### config.mk
export PLATFORM = ihp-sg13g2
export DESIGN_NAME = ex_mem_latch_flat
export DESIGN_NICKNAME = d
export VERILOG_FILES = /design/src/rtl/mips_pkg.sv /design/src/rtl/ex_mem_latch_if.sv /design/src/rtl/pipe_field_reg.sv /design/src/rtl/ex_mem_latch.sv /design/src/flat_wrapper.sv
export SDC_FILE = /design/constraint.sdc
export NUM_CORES = 1
export LEC_CHECK = 0
export BUFFER_PORTS_ARGS = -buffer_cell sg13g2_buf_2
export CORE_UTILIZATION = 30
export CTS_CLUSTER_DIAMETER = 50
export DETAILED_ROUTE_END_ITERATION = 7
export PLACE_DENSITY = 0.61
export SLEW_MARGIN = 20
export SYNTH_ARGS = -nofsm -noshare
export SYNTH_HDL_FRONTEND = slang
export SYNTH_HIERARCHICAL = 1
export SYNTH_SLANG_ARGS = --single-unit
export TNS_END_PERCENT = 1
### constraint.sdc
create_clock -name clk -period 0.83 [get_ports clk]
set_input_delay 0.0415 -clock clk [delete_from_list [all_inputs] [get_ports clk]]
set_output_delay 0.0415 -clock clk [all_outputs]
set_load 0.03 [all_outputs]
### src/rtl/mips_pkg.sv
// Shared constants and control-field types for the 5-stage MIPS pipeline latches.
package mips_pkg;
  localparam int DATA_W     = 32;
  localparam int REG_ADDR_W = 5;

  localparam int WB_REGWRITE = 1;
  localparam int WB_MEMTOREG = 0;

  localparam int M_BRANCH   = 2;
  localparam int M_MEMREAD  = 1;
  localparam int M_MEMWRITE = 0;

  typedef logic [1:0] ctl_wb_t;
  typedef logic [2:0] ctl_m_t;
endpackage

### src/rtl/ex_mem_latch_if.sv
// EX-to-MEM bundle: EX-stage results and hazard controls in, registered MEM-stage view out.
interface ex_mem_latch_if
  import mips_pkg::*;
#(
  parameter int DW = mips_pkg::DATA_W,
  parameter int RW = mips_pkg::REG_ADDR_W
);
  logic          stall;
  logic          flush;
  ctl_wb_t       ctlwb_in;
  ctl_m_t        ctlm_in;
  logic [DW-1:0] add_result_in;
  logic          alu_zero_in;
  logic [DW-1:0] alu_result_in;
  logic [DW-1:0] rdata2_in;
  logic [RW-1:0] dest_reg_in;
  logic          valid_in;

  ctl_wb_t       ctlwb_out;
  logic          branch_out;
  logic          memread_out;
  logic          memwrite_out;
  logic [DW-1:0] add_result_out;
  logic          alu_zero_out;
  logic [DW-1:0] alu_result_out;
  logic [DW-1:0] rdata2_out;
  logic [RW-1:0] dest_reg_out;
  logic          valid_out;
  logic          pcsrc_out;

  modport master (
    output stall, flush, ctlwb_in, ctlm_in, add_result_in, alu_zero_in,
           alu_result_in, rdata2_in, dest_reg_in, valid_in,
    input  ctlwb_out, branch_out, memread_out, memwrite_out, add_result_out,
           alu_zero_out, alu_result_out, rdata2_out, dest_reg_out, valid_out,
           pcsrc_out
  );

  modport slave (
    input  stall, flush, ctlwb_in, ctlm_in, add_result_in, alu_zero_in,
           alu_result_in, rdata2_in, dest_reg_in, valid_in,
    output ctlwb_out, branch_out, memread_out, memwrite_out, add_result_out,
           alu_zero_out, alu_result_out, rdata2_out, dest_reg_out, valid_out,
           pcsrc_out
  );
endinterface

### src/rtl/pipe_field_reg.sv
// Generic pipeline field register: sync reset, sync clear, load enable. Clear beats load.
module pipe_field_reg #(
  parameter int W = 8
) (
  input  logic         clk,
  input  logic         rst,
  input  logic         load,
  input  logic         clear,
  input  logic [W-1:0] d,
  output logic [W-1:0] q
);
  always_ff @(posedge clk) begin
    if (rst || clear) q <= '0;
    else if (load)    q <= d;
  end
endmodule

### src/rtl/ex_mem_latch.sv
// EX/MEM pipeline register with stall/flush and a registered-only branch-taken decision.
module ex_mem_latch #(
  parameter int DATA_W     = mips_pkg::DATA_W,
  parameter int REG_ADDR_W = mips_pkg::REG_ADDR_W
) (
  input  logic         clk,
  input  logic         rst,
  ex_mem_latch_if.slave bus
);
  import mips_pkg::ctl_m_t;
  import mips_pkg::ctl_wb_t;
  import mips_pkg::M_BRANCH;
  import mips_pkg::M_MEMREAD;
  import mips_pkg::M_MEMWRITE;

  localparam int CW = 6;
  localparam int DW = 3 * DATA_W + 1 + REG_ADDR_W;

  logic          load;
  logic [CW-1:0] ctl_d;
  logic [CW-1:0] ctl_q;
  logic [DW-1:0] dat_d;
  logic [DW-1:0] dat_q;
  ctl_wb_t       wb_q;
  ctl_m_t        m_q;
  logic          valid_q;

  // Flush must still take effect under stall, so it forces the load.
  assign load  = ~bus.stall | bus.flush;
  // An invalid slot carries no side effects: its controls are squashed at capture.
  assign ctl_d = bus.valid_in ? {bus.ctlwb_in, bus.ctlm_in, 1'b1} : '0;
  assign dat_d = {bus.add_result_in, bus.alu_zero_in, bus.alu_result_in,
                  bus.rdata2_in, bus.dest_reg_in};

  pipe_field_reg #(.W(CW)) u_ctl (
    .clk   (clk),
    .rst   (rst),
    .load  (load),
    .clear (bus.flush),
    .d     (ctl_d),
    .q     (ctl_q)
  );

  pipe_field_reg #(.W(DW)) u_dat (
    .clk   (clk),
    .rst   (rst),
    .load  (load),
    .clear (1'b0),
    .d     (dat_d),
    .q     (dat_q)
  );

  assign {wb_q, m_q, valid_q} = ctl_q;

  assign bus.ctlwb_out    = wb_q;
  assign bus.branch_out   = m_q[M_BRANCH];
  assign bus.memread_out  = m_q[M_MEMREAD];
  assign bus.memwrite_out = m_q[M_MEMWRITE];
  assign bus.valid_out    = valid_q;

  assign {bus.add_result_out, bus.alu_zero_out, bus.alu_result_out,
          bus.rdata2_out, bus.dest_reg_out} = dat_q;

  assign bus.pcsrc_out = m_q[M_BRANCH] & bus.alu_zero_out & valid_q;
endmodule

### src/flat_wrapper.sv
// flat-port wrapper written by rule: the top's interface ports become plain ports
module ex_mem_latch_flat import mips_pkg::ctl_m_t; import mips_pkg::ctl_wb_t; import mips_pkg::M_BRANCH; import mips_pkg::M_MEMREAD; import mips_pkg::M_MEMWRITE;
#(
  parameter int DATA_W     = mips_pkg::DATA_W,
  parameter int REG_ADDR_W = mips_pkg::REG_ADDR_W
)
  (clk, rst, bus_stall, bus_flush, bus_ctlwb_in, bus_ctlm_in, bus_add_result_in, bus_alu_zero_in, bus_alu_result_in, bus_rdata2_in, bus_dest_reg_in, bus_valid_in, bus_ctlwb_out, bus_branch_out, bus_memread_out, bus_memwrite_out, bus_add_result_out, bus_alu_zero_out, bus_alu_result_out, bus_rdata2_out, bus_dest_reg_out, bus_valid_out, bus_pcsrc_out);
  ex_mem_latch_if bus_i ();
  input  logic clk;
  input  logic rst;
  input wire logic [$bits(bus_i.stall)-1:0] bus_stall;
  input wire logic [$bits(bus_i.flush)-1:0] bus_flush;
  input wire logic [$bits(bus_i.ctlwb_in)-1:0] bus_ctlwb_in;
  input wire logic [$bits(bus_i.ctlm_in)-1:0] bus_ctlm_in;
  input wire logic [$bits(bus_i.add_result_in)-1:0] bus_add_result_in;
  input wire logic [$bits(bus_i.alu_zero_in)-1:0] bus_alu_zero_in;
  input wire logic [$bits(bus_i.alu_result_in)-1:0] bus_alu_result_in;
  input wire logic [$bits(bus_i.rdata2_in)-1:0] bus_rdata2_in;
  input wire logic [$bits(bus_i.dest_reg_in)-1:0] bus_dest_reg_in;
  input wire logic [$bits(bus_i.valid_in)-1:0] bus_valid_in;
  output wire logic [$bits(bus_i.ctlwb_out)-1:0] bus_ctlwb_out;
  output wire logic [$bits(bus_i.branch_out)-1:0] bus_branch_out;
  output wire logic [$bits(bus_i.memread_out)-1:0] bus_memread_out;
  output wire logic [$bits(bus_i.memwrite_out)-1:0] bus_memwrite_out;
  output wire logic [$bits(bus_i.add_result_out)-1:0] bus_add_result_out;
  output wire logic [$bits(bus_i.alu_zero_out)-1:0] bus_alu_zero_out;
  output wire logic [$bits(bus_i.alu_result_out)-1:0] bus_alu_result_out;
  output wire logic [$bits(bus_i.rdata2_out)-1:0] bus_rdata2_out;
  output wire logic [$bits(bus_i.dest_reg_out)-1:0] bus_dest_reg_out;
  output wire logic [$bits(bus_i.valid_out)-1:0] bus_valid_out;
  output wire logic [$bits(bus_i.pcsrc_out)-1:0] bus_pcsrc_out;
  assign bus_i.stall = bus_stall;
  assign bus_i.flush = bus_flush;
  assign bus_i.ctlwb_in = bus_ctlwb_in;
  assign bus_i.ctlm_in = bus_ctlm_in;
  assign bus_i.add_result_in = bus_add_result_in;
  assign bus_i.alu_zero_in = bus_alu_zero_in;
  assign bus_i.alu_result_in = bus_alu_result_in;
  assign bus_i.rdata2_in = bus_rdata2_in;
  assign bus_i.dest_reg_in = bus_dest_reg_in;
  assign bus_i.valid_in = bus_valid_in;
  assign bus_ctlwb_out = bus_i.ctlwb_out;
  assign bus_branch_out = bus_i.branch_out;
  assign bus_memread_out = bus_i.memread_out;
  assign bus_memwrite_out = bus_i.memwrite_out;
  assign bus_add_result_out = bus_i.add_result_out;
  assign bus_alu_zero_out = bus_i.alu_zero_out;
  assign bus_alu_result_out = bus_i.alu_result_out;
  assign bus_rdata2_out = bus_i.rdata2_out;
  assign bus_dest_reg_out = bus_i.dest_reg_out;
  assign bus_valid_out = bus_i.valid_out;
  assign bus_pcsrc_out = bus_i.pcsrc_out;
  ex_mem_latch #(.DATA_W(DATA_W), .REG_ADDR_W(REG_ADDR_W)) u_core (.clk(clk), .rst(rst), .bus(bus_i));
endmodule
; Word-level counts from Yosys, hierarchy flattened
; Index checks and enable logic that the tools add are counted.
; W data, S select, Z words.
[word_totals]
regBits = 108
latchBits = 0
mem_bits_rw = 0
romBits = 0
inputBits = 112
out_inout_bits = 109
wordCells = 8
n_memories = 0
[op_classes]
addsub = 0
multipliers = 0
div = 0
n_lt_le_gt_ge = 0
eq_ne = 0
shift = 0
n_mux = 1
bitwise_logic = 4
n_reduce_logical = 1
[op_table]
columns = cell, count
row1 = $mux W6, 1
row2 = $and A1 B1 Y1, 2
row3 = $logic_or A1 B1 Y1, 1
row4 = $not A1 Y1, 1
row5 = $or A1 B1 Y1, 1

; Longest topological paths before layout
; Gate-level depths: netlist of the first run.
[logic_depth]
depth_word = 2
depth_mapped = 6
mapped_depth_nobuf = 3

; Modules after synthesis
; Netlist of the first run, hierarchy kept.
[by_module_without_submodules]
columns = mod, instances, cells_each, area_each_um2, seq_area_each_um2
row1 = pipe_field_reg (u_core.u_dat), 1, 445, 8769.0, 4996.9
row2 = pipe_field_reg (u_core.u_ctl), 1, 28, 533.4, 293.9
row3 = ex_mem_latch, 1, 8, 74.4, 0.0

; Worst setup path after synthesis of the first run
; OpenSTA, ideal clock, no wires.
[synth_path]
path_kind = in2reg
startpoint = input port bus_flush
endpoint = register u_core.u_dat.q[69]
t_arrival_ns = 0.623
setup_slack_ns = 0.086
cell_stages = 6
n_path_buf = 3
cell_sequence = nand2b_1 -> buf_8 -> buf_8 -> buf_4 -> nand2b_1 -> a21oi_2
[synth_via]
elab_chain_cells = 1
[synth_rtl]
columns = element, line_no
row1 = start: declaration, flat_wrapper.sv:12  ; input wire logic [$bits(bus_i.flush)-1:0] bus_flush;
row2 = $or A1 B1 Y1, ex_mem_latch.sv:29  ; assign load = ~bus.stall | bus.flush;
row3 = end signal: assignment, pipe_field_reg.sv:13  ; if (rst || clear) q <= '0;
row4 = end signal: assignment, pipe_field_reg.sv:14  ; else if (load) q <= d;
row5 = end: declaration, pipe_field_reg.sv:10  ; output logic [W-1:0] q
; Every way passes these cells.
; A chain may end at the register's enable or synchronous reset.

; Worst setup path in the final report of the first run
[layout_path]
startpoint = register u_core.u_ctl.q[3]
endpoint = output port bus_pcsrc_out
[layout_via]
elab_chain_cells = 2
[layout_rtl]
columns = element, line_no
row1 = start: declaration, pipe_field_reg.sv:10
row2 = start signal: assignment, pipe_field_reg.sv:13
row3 = start signal: assignment, pipe_field_reg.sv:14
row4 = $and A1 B1 Y1 (2 in a row), ex_mem_latch.sv:64  ; assign bus.pcsrc_out = m_q[M_BRANCH] & bus.alu_zero_out & valid_q;
row5 = end: declaration, flat_wrapper.sv:31  ; output wire logic [$bits(bus_i.pcsrc_out)-1:0] bus_pcsrc_out;
; Every way passes these cells.

==> reports/results.ini, run 1 <==
[global_route]
antenna_found_initial = 0
grt_pass1_vias = 4950
grt_max_degree = 17
grt_usage = 0.06741
grt_pass1_wl_um = 33950
grt-ovfl-total = 0

[worst_setup_path]
crit_fanout = 3
crit_path_end_kind = output port
r2r_end = u_core/u_dat/q[69]
ff2ff_setup_slack_ps = 300
reg2reg_from = u_core/u_dat/q[69]
required_ps = 790
crit_end = bus_pcsrc_out
start_kind = flop
critPathKind = reg -> out
reg2regPathDepth = 3
startpoint = u_core/u_ctl/q[3]
critPathArrivalTime_ps = 740

[yosys]
yosysTopAreaCell = dfrbpq_1
syn-instance-count = 481
syn-mean-instance-area_um2 = 19.49
synth_area_um2 = 9377
synth_seq_area_share = 0.5642
yosysUniqueCellTypes = 15
synth-seq-cells = 108
synth.area.top_cells = dfrbpq_1 56%, a21oi_2 13%, nand2b_1 11%
yosysTopAreaCellShare = 0.5642
synth_warnings = 6

[flow_run]
maxCapViolCount = 0

[cells_and_area]
post-route-util = 0.4815
nets = 1079
areaGrowthSynthToFinish_pct = 57.30
num_antenna_cells = 0
fin_cells = 969
layout_common_cells = 230 x buf_2, 109 x nand2b_1, 108 x dlygate4sd3_1, 108 x nand2_1, 108 x tiehi
drive_gt1_frac = 0.3808
layout_commonest_cell = buf_2

[die]
rows = 46
die_y_um = 211.8
ios = 221
die_area_um2 = 44860
core-area_um2 = 30630
die_w_um = 211.8
start_util = 0.3061
tap_cells = 0

[drt]
drt_wl_total_um = 22230
metal2Wirelength_um = 12070
vias_per_cell = 4.616
drt-initial-drc-count = 172
wl_metal3_um = 10070
metal4_length_um = 83
avgRoutedWirePerCell_um = 22.94
postRouteAntennaNets = 0
drc = 0
drt_pre_antenna_iters = 4
vias = 4473

[timing]
layout_worst_path_cycle_share = 0.9383
drv_fanout = 1
fin_skew_ps = 0
post-route-min-period_ps = 778.8
hold_viol_final = 0
worstMarginPinSlew_ps = 185.7
setup_ws_ps = 51.22
setup_viol = 0
slew_violations = 0
max_freq_ghz = 1.284
slew_headroom = 0.9260

[placed_design]
place_congestion = 0.5466
io_buffers = 220
hpwl_um = 16600
dpl_worst_slack_ps = -40.61
dp.cells = 838

[clock_tree]
cts-buffers-inserted = 17
cts_buffer_depth = 2
cts_max_level = 4
cts_root_buf = buf_8
cts_sinks = 108
insertion_delay_ps = 300
cts_tree = done
clkSlewWorstSetupHoldPaths_ps = 30

[power_and_ir_drop]
vdd_drop_max_uv = 8798
power_mw = 13.23
p_leak_nw = 1125
p_per_area_nw_per_um2 = 896.9

[hold_path]
hp-class = in -> reg

[outcome]
status = complete, but fails checks
violations = fanout limit

-- cells in the mapped netlist --
master	instances
nand2b_1	109
dfrbpq_1	108
nand2_1	108
a21oi_2	86
a21oi_1	22
buf_2	10
buf_4	10
buf_16	9
and2_1	5
buf_1	4
buf_8	4
or2_1	2
tiehi	2
and3_1	1
tielo	1
-- layer usage --
| metal | global-route usage | vias to the layer above | share of wire |
|---|---|---|---|
| Metal1 | - | 2497 | - |
| Metal2 | 0.1655 | 1953 | 0.54 |
| Metal3 | 0.1098 | 23 | 0.45 |
| Metal4 | 0 | 0 | 0.0037 |
| Metal5 | 0 | - | 0 |
-- per-stage QoR --
step	instance area [um2]	setup TNS (ps)	hold WS [ps]
floorplan	10150	0	143.8
global placement	12190	-131.5	214.7
detailed placement	12190	-192.9	218.9
CTS	14730	0	48.74
global route	14750	-3.311	59.45
finish	14750	0	77.24
-- what timing repair did --
action,in CTS,in global routing
resized for setup,1,2
setup endpoints to repair,1,1
setup buffers,0,2
hold buffers,108,0
endpoints found under the hold margin,108,0
-- worst max-delay path, stage by stage, from the launching register on --
cell and delay (ps):
dfrbpq_1 200, and3_1 130, buf_4 110
-- cell type report --
cell class,count,area (um2)
clock inverters,4,21.77
multi-input cells,333,3297
flip-flops and latches,108,5294
repair buffers,398,4596
clock buffers,17,749.3
fillers,1733,15880
tie cells,109,791.1
-- state kept, by name, summed over array words and instances, names as in the netlist --
signal and cells:
u_core/u_ctl/q 6, u_core/u_dat/q 102
-- power breakdown --
part	switching [mW]	internal [mW]	total, mW
clock network	1.51	2.90	4.42
logic	0.677	0.795	1.47
registers	0.0658	7.27	7.34
total	2.26	11.0	13.2
-- worst min-delay path by stage --
stage                    endpoint  slack, ps                   from  cells after the start
2_1_floorplan  u_core/u_dat/q[99]        140  bus_add_result_in[29]                      2
3_3_place_gp    u_core/u_dat/q[7]        210       bus_rdata2_in[2]                      3
3_5_place_dp    u_core/u_dat/q[7]        220       bus_rdata2_in[2]                      3
4_1_cts         u_core/u_ctl/q[5]         50                    rst                      3
5_1_grt         u_core/u_ctl/q[5]         60                    rst                      3
6_report        u_core/u_ctl/q[5]         80                    rst                      3
-- cells by family after synthesis --
group | Yosys count | synth area share
and+or+nand+nor | 225 | 0.1972
DFF | 108 | 0.5642
AOI/OAI and AO/OA | 108 | 0.1544
buffers and inverters | 37 | 0.08185
other | 3 | 0.002322
No activity file was read; power rests on OpenSTA's default activity.
==> run 2, diff against run 1 <==
--- a/config.mk
+++ b/config.mk
@@ -6,10 +6,12 @@
 export NUM_CORES = 1
 export LEC_CHECK = 0
 export BUFFER_PORTS_ARGS = -buffer_cell sg13g2_buf_2
+export CELL_PAD_IN_SITES_DETAIL_PLACEMENT = 0
+export CELL_PAD_IN_SITES_GLOBAL_PLACEMENT = 1
 export CORE_UTILIZATION = 30
 export CTS_CLUSTER_DIAMETER = 50
 export DETAILED_ROUTE_END_ITERATION = 7
-export PLACE_DENSITY = 0.61
+export PLACE_DENSITY = 0.73
 export SLEW_MARGIN = 20
 export SYNTH_ARGS = -nofsm -noshare
 export SYNTH_HDL_FRONTEND = slang
==> run 2 against run 1 <==
- the flow still finishes with violations (fanout limit)
- combinational power barely moved
- largest cell class unchanged
- register-to-register slack gained 50 ps
- flip-flop and latch count stayed put
- via count increased by 0.80%
- largest power group unchanged
- clock power about the same
==> reports/results.ini, run 2 (same netlist as run 1, synthesis figures left out) <==
[placed_design]
place_congestion = 0.5668
io_buffers = 220
hpwl_um = 17110
dp.cells = 846

[cells_and_area]
drive_gt1_frac = 0.3760
nets = 1086
final-seq-area_um2 = 5294
areaGrowthSynthToFinish_pct = 57.84
reg_top3 = u_core/u_dat/q (102), u_core/u_ctl/q (6)
layout_commonest_cell = buf_2
fin_cells = 976
layout_common_cells = 232 x buf_2, 108 x dlygate4sd3_1, 108 x nand2_1, 108 x nand2b_1, 108 x tiehi
multi_input_area_um2 = 3302
regMostFlops = u_core/u_dat/q
num_antenna_cells = 0
largest_reg_flops = 102
n_fill_cell = 1772

[drt]
drt_wl_total_um = 22520
drt_pre_antenna_iters = 4
avgRoutedWirePerCell_um = 23.07
drc = 0
vias = 4509
drt-initial-drc-count = 144
vias_per_cell = 4.620
postRouteAntennaNets = 0

[worst_setup_path]
critPathArrivalTime_ps = 730
crit_fanout = 3
start_kind = flop
required_ps = 790
critPathKind = reg -> out
reg2reg_from = u_core/u_dat/q[76]
ff2ff_setup_slack_ps = 350
r2r_end = u_core/u_dat/q[76]
startpoint = u_core/u_dat/q[69]
crit_path_end_kind = output port
reg2regPathDepth = 2

[timing]
drv_fanout = 1
rsz0062_at_grt = yes
hold_viol_final = 0
max_freq_ghz = 1.294
post-route-min-period_ps = 772.9
layout_worst_path_cycle_share = 0.9312
worstMarginPinSlew_ps = 188.8
setup_viol = 0
tns_ps = 0
slew_headroom = 0.9247
fin_skew_ps = 0
slew_violations = 0

[die]
rows = 46
tap_cells = 0
die_y_um = 211.8
die_w_um = 211.8
start_util = 0.3061
die_area_um2 = 44860
ios = 221
core-area_um2 = 30630

[clock_tree]
cts_max_level = 4
cts_sinks = 108
cts-buffers-inserted = 17
insertion_delay_ps = 300
cts_tree = done
cts_buffer_depth = 2
cts_root_buf = buf_8
clkSlewWorstSetupHoldPaths_ps = 30

[global_route]
grtUsagemetal4 = 0.0006901
grt-busiest-layer = Metal2
grt_pass1_wl_um = 34210
grt_pass1_vias = 4970
antenna_found_initial = 0
grt-ovfl-total = 0
grt_max_degree = 17
metal2_usage = 0.1620
use_metal3 = 0.1128
grt_usage = 0.06765

[hold_path]
hold_depth = 3
hp-class = in -> reg
holdPathEnd = u_core/u_ctl/q[1]
worstHoldStart = bus_flush

[power_and_ir_drop]
p_leak_nw = 1112
vdd_drop_max_uv = 20690
p_per_area_nw_per_um2 = 894.7

[outcome]
violations = fanout limit
status = complete, but fails checks

[flow_run]
maxCapViolCount = 0

[run 2: repair_timing]
action	4_1_cts	5_1_grt
gates resized for setup	3	2
setup endpoints to repair	1	5
endpoints found under the hold margin	108	0
setup buffers	1	0
hold buffers	108	0
[run 2: worst max-delay path by stage]
stage	cells after the start	slack, ps	to
after floorplan	6	90	u_core/u_dat/q[69]
after global placement	7	-60	u_core/u_dat/q[90]
after detailed placement	9	-260	u_core/u_dat/q[32]
after CTS	2	5	bus_pcsrc_out
after global routing	2	-10	bus_pcsrc_out
final	2	60	bus_pcsrc_out
[run 2: worst max-delay path, stage by stage, from the launching register on]
cell      delay, ps
dfrbpq_2        200
and3_1          140
buf_8            90
[run 2: routing by layer]
layer   wire, um  vias up
Metal4       203        0
Metal3     10400       33
Metal5         0        -
Metal1         -     2518
Metal2     11910     1958
[run 2: layout make-up]
type	instances	area share
tie	109	0.05345
multi-input combinational	333	0.2231
timing repair buffer	405	0.3136
clock inverter	4	0.001471
clock buffer	17	0.05063
sequential	108	0.3577
[run 2: per-stage QoR]
step,setup WS [ps],hold slack [ps],utilization,power (mW),cell area [um2]
3_5_place_dp,-264.9,218.5,0.3994,8.561,12230
2_1_floorplan,86.31,143.8,-,8.131,10150
5_1_grt,-10.03,60.27,0.4832,13.70,14800
4_1_cts,5.321,50.14,0.4829,13.40,14790
3_3_place_gp,-60.77,215.2,0.3989,8.556,12220
6_report,57.13,70.59,0.4832,13.24,14800
[run 2: where the power goes]
group,switching [mW],internal [mW]
Sequential,0.0648,7.27
Clock,1.52,2.90
Combinational,0.682,0.798
